==> src/rtl/debounce_sync.sv <==
// debounce_sync
//   Conditions a raw asynchronous input (pushbutton, switch, off-chip pin)
//   before it drives the buffer stage. The input is brought into the clk
//   domain through a plain flop chain. A new level is accepted only after it
//   has been seen for DEBOUNCE consecutive cycles. The block then presents a
//   clean registered level plus single-cycle rise/fall strobes.
//
//   Parameters
//     SYNC_STAGES  flops in the synchronizer chain (>= 2)
//     CNT_W        debounce counter width
//     DEBOUNCE     consecutive stable cycles needed to accept a level
//                  (1 .. 2**CNT_W-1)
//
//   Ports
//     clk    in   system clock, rising edge
//     rst_n  in   asynchronous active-low reset
//     a      in   raw input, asynchronous to clk, may bounce
//     y      out  debounced, synchronized level (registered)
//     rise   out  one-cycle strobe in the cycle y goes 0->1
//     fall   out  one-cycle strobe in the cycle y goes 1->0
//     busy   out  high while a candidate level change is being timed
//
//   state      | meaning
//   -----------+-----------------------------------------------------------
//   ST_STABLE  | synchronized input agrees with y, counter held at 0
//   ST_PENDING | synchronized input differs from y, counting agreeing cycles
module debounce_sync #(
   parameter int SYNC_STAGES = 2,
   parameter int CNT_W       = 4,
   parameter int DEBOUNCE    = 10
) (
   input  logic clk,
   input  logic rst_n,
   input  logic a,
   output logic y,
   output logic rise,
   output logic fall,
   output logic busy
);

   generate
      if (SYNC_STAGES < 2) begin : g_bad_sync
         $error("debounce_sync: SYNC_STAGES must be at least 2");
      end
      if (DEBOUNCE < 1) begin : g_bad_deb_lo
         $error("debounce_sync: DEBOUNCE must be at least 1");
      end
      if (DEBOUNCE > (2**CNT_W) - 1) begin : g_bad_deb_hi
         $error("debounce_sync: DEBOUNCE does not fit in CNT_W bits");
      end
   endgenerate

   localparam logic [CNT_W-1:0] CNT_ZERO  = '0;
   localparam logic [CNT_W-1:0] CNT_ONE   = CNT_W'(1);
   localparam logic [CNT_W-1:0] CNT_LAST  = CNT_W'(DEBOUNCE - 1);
   // With DEBOUNCE==1 a single mismatching cycle is already enough, so the
   // level is taken straight from ST_STABLE without visiting ST_PENDING.
   localparam bit               SINGLE_CY = (DEBOUNCE == 1);

   typedef enum logic {
      ST_STABLE  = 1'b0,
      ST_PENDING = 1'b1
   } state_t;

   logic [SYNC_STAGES-1:0] sync_q;
   logic                   s;

   state_t                 state_q, state_nxt;
   logic [CNT_W-1:0]       cnt_q, cnt_nxt;
   logic                   y_q, y_nxt;
   logic                   rise_q, rise_nxt;
   logic                   fall_q, fall_nxt;
   logic                   busy_q;
   logic                   mismatch;

   // Plain shift chain; nothing may sit between stages so every stage gets a
   // full cycle to resolve metastability.
   always_ff @(posedge clk or negedge rst_n) begin
      if (!rst_n) begin
         sync_q <= '0;
      end else begin
         sync_q <= {sync_q[SYNC_STAGES-2:0], a};
      end
   end

   assign s        = sync_q[SYNC_STAGES-1];
   assign mismatch = (s != y_q);

   always_ff @(posedge clk or negedge rst_n) begin
      if (!rst_n) begin
         state_q <= ST_STABLE;
         cnt_q   <= CNT_ZERO;
         y_q     <= 1'b0;
         rise_q  <= 1'b0;
         fall_q  <= 1'b0;
         busy_q  <= 1'b0;
      end else begin
         state_q <= state_nxt;
         cnt_q   <= cnt_nxt;
         y_q     <= y_nxt;
         rise_q  <= rise_nxt;
         fall_q  <= fall_nxt;
         busy_q  <= (state_nxt == ST_PENDING);
      end
   end

   always_comb begin
      state_nxt = state_q;
      cnt_nxt   = cnt_q;
      y_nxt     = y_q;
      rise_nxt  = 1'b0;
      fall_nxt  = 1'b0;

      case (state_q)
         ST_STABLE: begin
            cnt_nxt = CNT_ZERO;
            if (mismatch) begin
               if (SINGLE_CY) begin
                  y_nxt    = s;
                  rise_nxt = s;
                  fall_nxt = ~s;
               end else begin
                  state_nxt = ST_PENDING;
                  cnt_nxt   = CNT_ONE;
               end
            end
         end

         ST_PENDING: begin
            if (!mismatch) begin
               // Input fell back to the current level: treat it as a glitch.
               state_nxt = ST_STABLE;
               cnt_nxt   = CNT_ZERO;
            end else if (cnt_q == CNT_LAST) begin
               state_nxt = ST_STABLE;
               cnt_nxt   = CNT_ZERO;
               y_nxt     = s;
               rise_nxt  = s;
               fall_nxt  = ~s;
            end else begin
               cnt_nxt = cnt_q + CNT_ONE;
            end
         end

         default: begin
            state_nxt = ST_STABLE;
            cnt_nxt   = CNT_ZERO;
         end
      endcase
   end

   assign y    = y_q;
   assign rise = rise_q;
   assign fall = fall_q;
   assign busy = busy_q;

   a_strobe_excl : assert property (
      @(posedge clk) disable iff (!rst_n) !(rise_q && fall_q));

   a_cnt_bound : assert property (
      @(posedge clk) disable iff (!rst_n) (cnt_q <= CNT_LAST));

   a_rise_level : assert property (
      @(posedge clk) disable iff (!rst_n) rise_q |-> y_q);

   a_fall_level : assert property (
      @(posedge clk) disable iff (!rst_n) fall_q |-> !y_q);

endmodule

==> config.mk <==
export PLATFORM = asap7
export DESIGN_NAME = debounce_sync
export DESIGN_NICKNAME = d
export VERILOG_FILES = /design/src/rtl/debounce_sync.sv
export SDC_FILE = /design/constraint.sdc
export NUM_CORES = 1
export LEC_CHECK = 0
export ABC_CLOCK_PERIOD_IN_PS = 540
export BUFFER_PORTS_ARGS = -buffer_cell BUFx2_ASAP7_75t_R
export CORE_AREA = 1 1 5.1 5.3
export CORNER = TC
export CTS_BUF_LIST = BUFx8_ASAP7_75t_R
export DETAILED_ROUTE_END_ITERATION = 8
export DIE_AREA = 0 0 6.1 6.3
export PLACE_DENSITY_LB_ADDON = 0.08
export SLEW_MARGIN = 20
export SYNTH_ARGS = -nofsm -noshare
export SYNTH_HDL_FRONTEND = slang
export SYNTH_SLANG_ARGS = --single-unit
==> constraint.sdc <==
# times in ps, capacitances in fF
create_clock -name clk -period 540 [get_ports clk]
set_clock_uncertainty 10 [all_clocks]
set_input_delay 135 -clock clk [delete_from_list [all_inputs] [get_ports clk]]
set_output_delay 135 -clock clk [all_outputs]
set_load 2 [all_outputs]
==> metrics.md <==
| Metric | Value |
|---|---|
| Area Overhead vs Synth | `33.7%` |
| Worst skew pair latency | `41 ps` |
| Yosys reg bits | `10` |
| Buf/Inv on CP | `2` |
| Setup TNS | `0 ps` |
| GR M4 Demand/Resource | `0.0241` |
| CP top delay family | `flip-flops` |
| Slew headroom | `0.825` |
| Vias in the first global route | `394` |
| Core area | `16.4 sq um` |
| YS warnings | `1` |
| M3 WL | `41 um` |
| Global-route wire length before repair | `153 um` |
| Critical Path Stages | `2` |
| CTS Root Cell | `BUFx8` |
| # hold bufs at CTS | `0` |
| Worst slew pin tran | `56.0 ps` |
| DR vias | `408` |
| Worst Slack Setup Final | `241 ps` |
| Pwr dens | `5090 mW/mm^2` |
| Routed len/inst | `0.978 um` |
| Drt total wl | `88 um` |
| Commonest non-fill, non-tap cells in the layout | `DFFASRHQNx1 (10), TIEHIx1 (10), INVx1 (8), BUFx2 (6), BUFx8 (3)` |
| Worst Setup SP | `y$_DFFE_PN0P_` |
| DR iter-0 viols | `0` |
| Tmin final | `299 ps` |
| CTS tree | `built` |
| Die Footprint | `38.4 sq um` |
| Antenna violation net count after detailed routing | `0` |
| Global placer's final weighted congestion | `0.482` |
| Reg2reg start | `cnt_q[1]$_DFF_PN0_` |
| GR Overflow Total | `0` |
| Ratio of final minimum period to clock period | `0.553` |
| IO Port Bufs | `6` |
| Pleak | `5.47 nW` |
| Place WS | `286 ps` |
| CP max-delay cell | `DFFASRHQNx1` |
| Leading area contributor after synthesis | `DFFASRHQNx1` |
| Critical path arrival | `154 ps` |
| Synth unique cells | `19` |
| M4 wire len | `10 um` |
| Top Usage Layer GRT | `M2` |
| Clock slew at reported path FFs | `10 ps` |
| Peak supply drop | `1.69 mV` |
| Post-Synthesis Cell Area | `6.62 sq um` |
| # rows | `15` |
| I/O pin total | `7` |
| # resized after CTS | `0` |
| Hold depth | `1` |
| Pin count of the biggest net entering global routing | `11` |
| Multi-input gate area | `2.25 sq um` |
| Final Max Tran Viols | `0` |
| Crit path cell chain | `INVx1 > BUFx2` |
| Synth top area cells | `DFFASRHQNx1 (57%), INVx1 (5.3%), AND5x2 (4.4%), OA211x2 (3.5%), AND3x2 (3.1%)` |
| M3 GRT Util | `0.0586` |
| GRT M2 Usage | `0.0638` |
| DRT Pass-1 Iters | `1` |
| CP required | `395 ps` |
| Inserted Clock Buffers | `3` |
| DRC errors left | `0` |
| Die Y | `6.30 um` |
| CP endpoint kind | `output port` |
| Crit path kind | `reg2out` |
| Status | `finished, final reports clean` |
| All-Layer GR Usage | `0.0326` |
| Synth Instances | `42` |
| Crit-path max FO | `3` |
| Antenna diodes | `0` |
| Final setup violation count | `0` |
| CP startpoint kind | `flip-flop` |
| H-Tree Depth | `1` |
| Clock Tree Buf Depth | `2` |
| Area share of the largest cell type after synthesis | `0.573` |
| Fillers | `91` |
| Starting density of the core | `0.404` |
| Endpoints failing hold | `0` |
| Fmax | `3350 MHz` |
| Max incr delay on CP | `66 ps` |
| Post-CTS setup buffers | `0` |
| Nets@finish | `65` |
| Hold Startpoint | `sync_q[0]$_DFF_PN0_` |
| Detail Placement HPWL | `70.9 um` |
| Number of clock sinks | `10` |
| Die X-Extent | `6.10 um` |
| Avg Inst Size Synth | `0.158 sq um` |
| Sequential area share after synthesis | `0.573` |
| Worst hold path class | `reg2reg` |
| Worst reg2reg path depth | `4` |
| RSZ-0062 raised after global routing | `false` |
| Register area | `3.79 sq um` |
| M2 wire length | `34 um` |
| DR vias/cell | `4.53` |
| Max-Cap Viols | `0` |
| Share of cells above drive strength 1 | `0.367` |
-- worst reg2reg max path, delay by kind of cell (launching register included) --
family | cells | stage delay, ps
simple gates | 2 | 42
buf+inv | 1 | 23
compound gates | 1 | 39
flops | 1 | 75
-- cells by family after synthesis --
group	Yosys count	synth area share
simple gates	12	0.205
buf+inv	11	0.0815
flops	10	0.573
other cells	1	0.00661
xor+xnor	1	0.0242
compound gates	7	0.110
-- per-layer routing --
| layer | up-vias | part of all wire |
|---|---|---|
| M7 | - | 0 |
| M1 | 159 | - |
| M6 | 0 | 0 |
| M5 | 0 | 0.023 |
| M3 | 14 | 0.47 |
| M4 | 5 | 0.11 |
| M2 | 230 | 0.39 |
-- cell type report --
type                       instances  share of cell area
timing repair buffer               6              0.0494
tie                               10              0.0494
clock buffer                       3              0.0593
tap                               30              0.0988
inverter                          11              0.0610
sequential                        10               0.428
multi-input combinational         20               0.254
-- cell usage after synthesis (all sizes together) --
cell type and number:
AND3 3, DFFASRHQN 10, AND5 1, OA211 2, OR3 2, XNOR2 1
AND2 1, OR4 1, AO21 2, INV 11, NOR2 3, AOI21 1
OA21 2, NAND2 1, TIEHI 1
-- stage by stage --
stage	power [mW]	instances	hold WS, ps	utilization	instance area, sq um
floorplan	0.0184	51	36.6	-	7.01
global placement	0.0194	87	37.5	0.508	8.33
detailed placement	0.0194	87	37.9	0.508	8.33
CTS	0.0455	90	38.1	0.540	8.85
global route	0.0466	90	39.2	0.540	8.85
finish	0.0450	90	37.5	0.540	8.85
-- power breakdown --
part           switching, mW  total (mW)  internal [mW]
logic                0.00221     0.00356        0.00134
registers           0.000725      0.0156         0.0148
clock network        0.00712      0.0259         0.0188
-- worst paths after layout --
path | endpoint | slack (ps)
setup / recovery | y | 241
hold / removal | sync_q[1]$_DFF_PN0_ | 38
setup reg to reg | cnt_q[3]$_DFF_PN0_ | 334
hold reg to reg | sync_q[1]$_DFF_PN0_ | 38
max in group asynchronous | sync_q[0]$_DFF_PN0_ | 426
min in group asynchronous | cnt_q[2]$_DFF_PN0_ | 84
-- registers in the layout (all words and copies together) (netlist names) --
name / cells
fall: 1
cnt_q: 4
sync_q: 2
rise: 1
y: 1
busy: 1
Note: power is estimated with default switching activity, not from simulation.
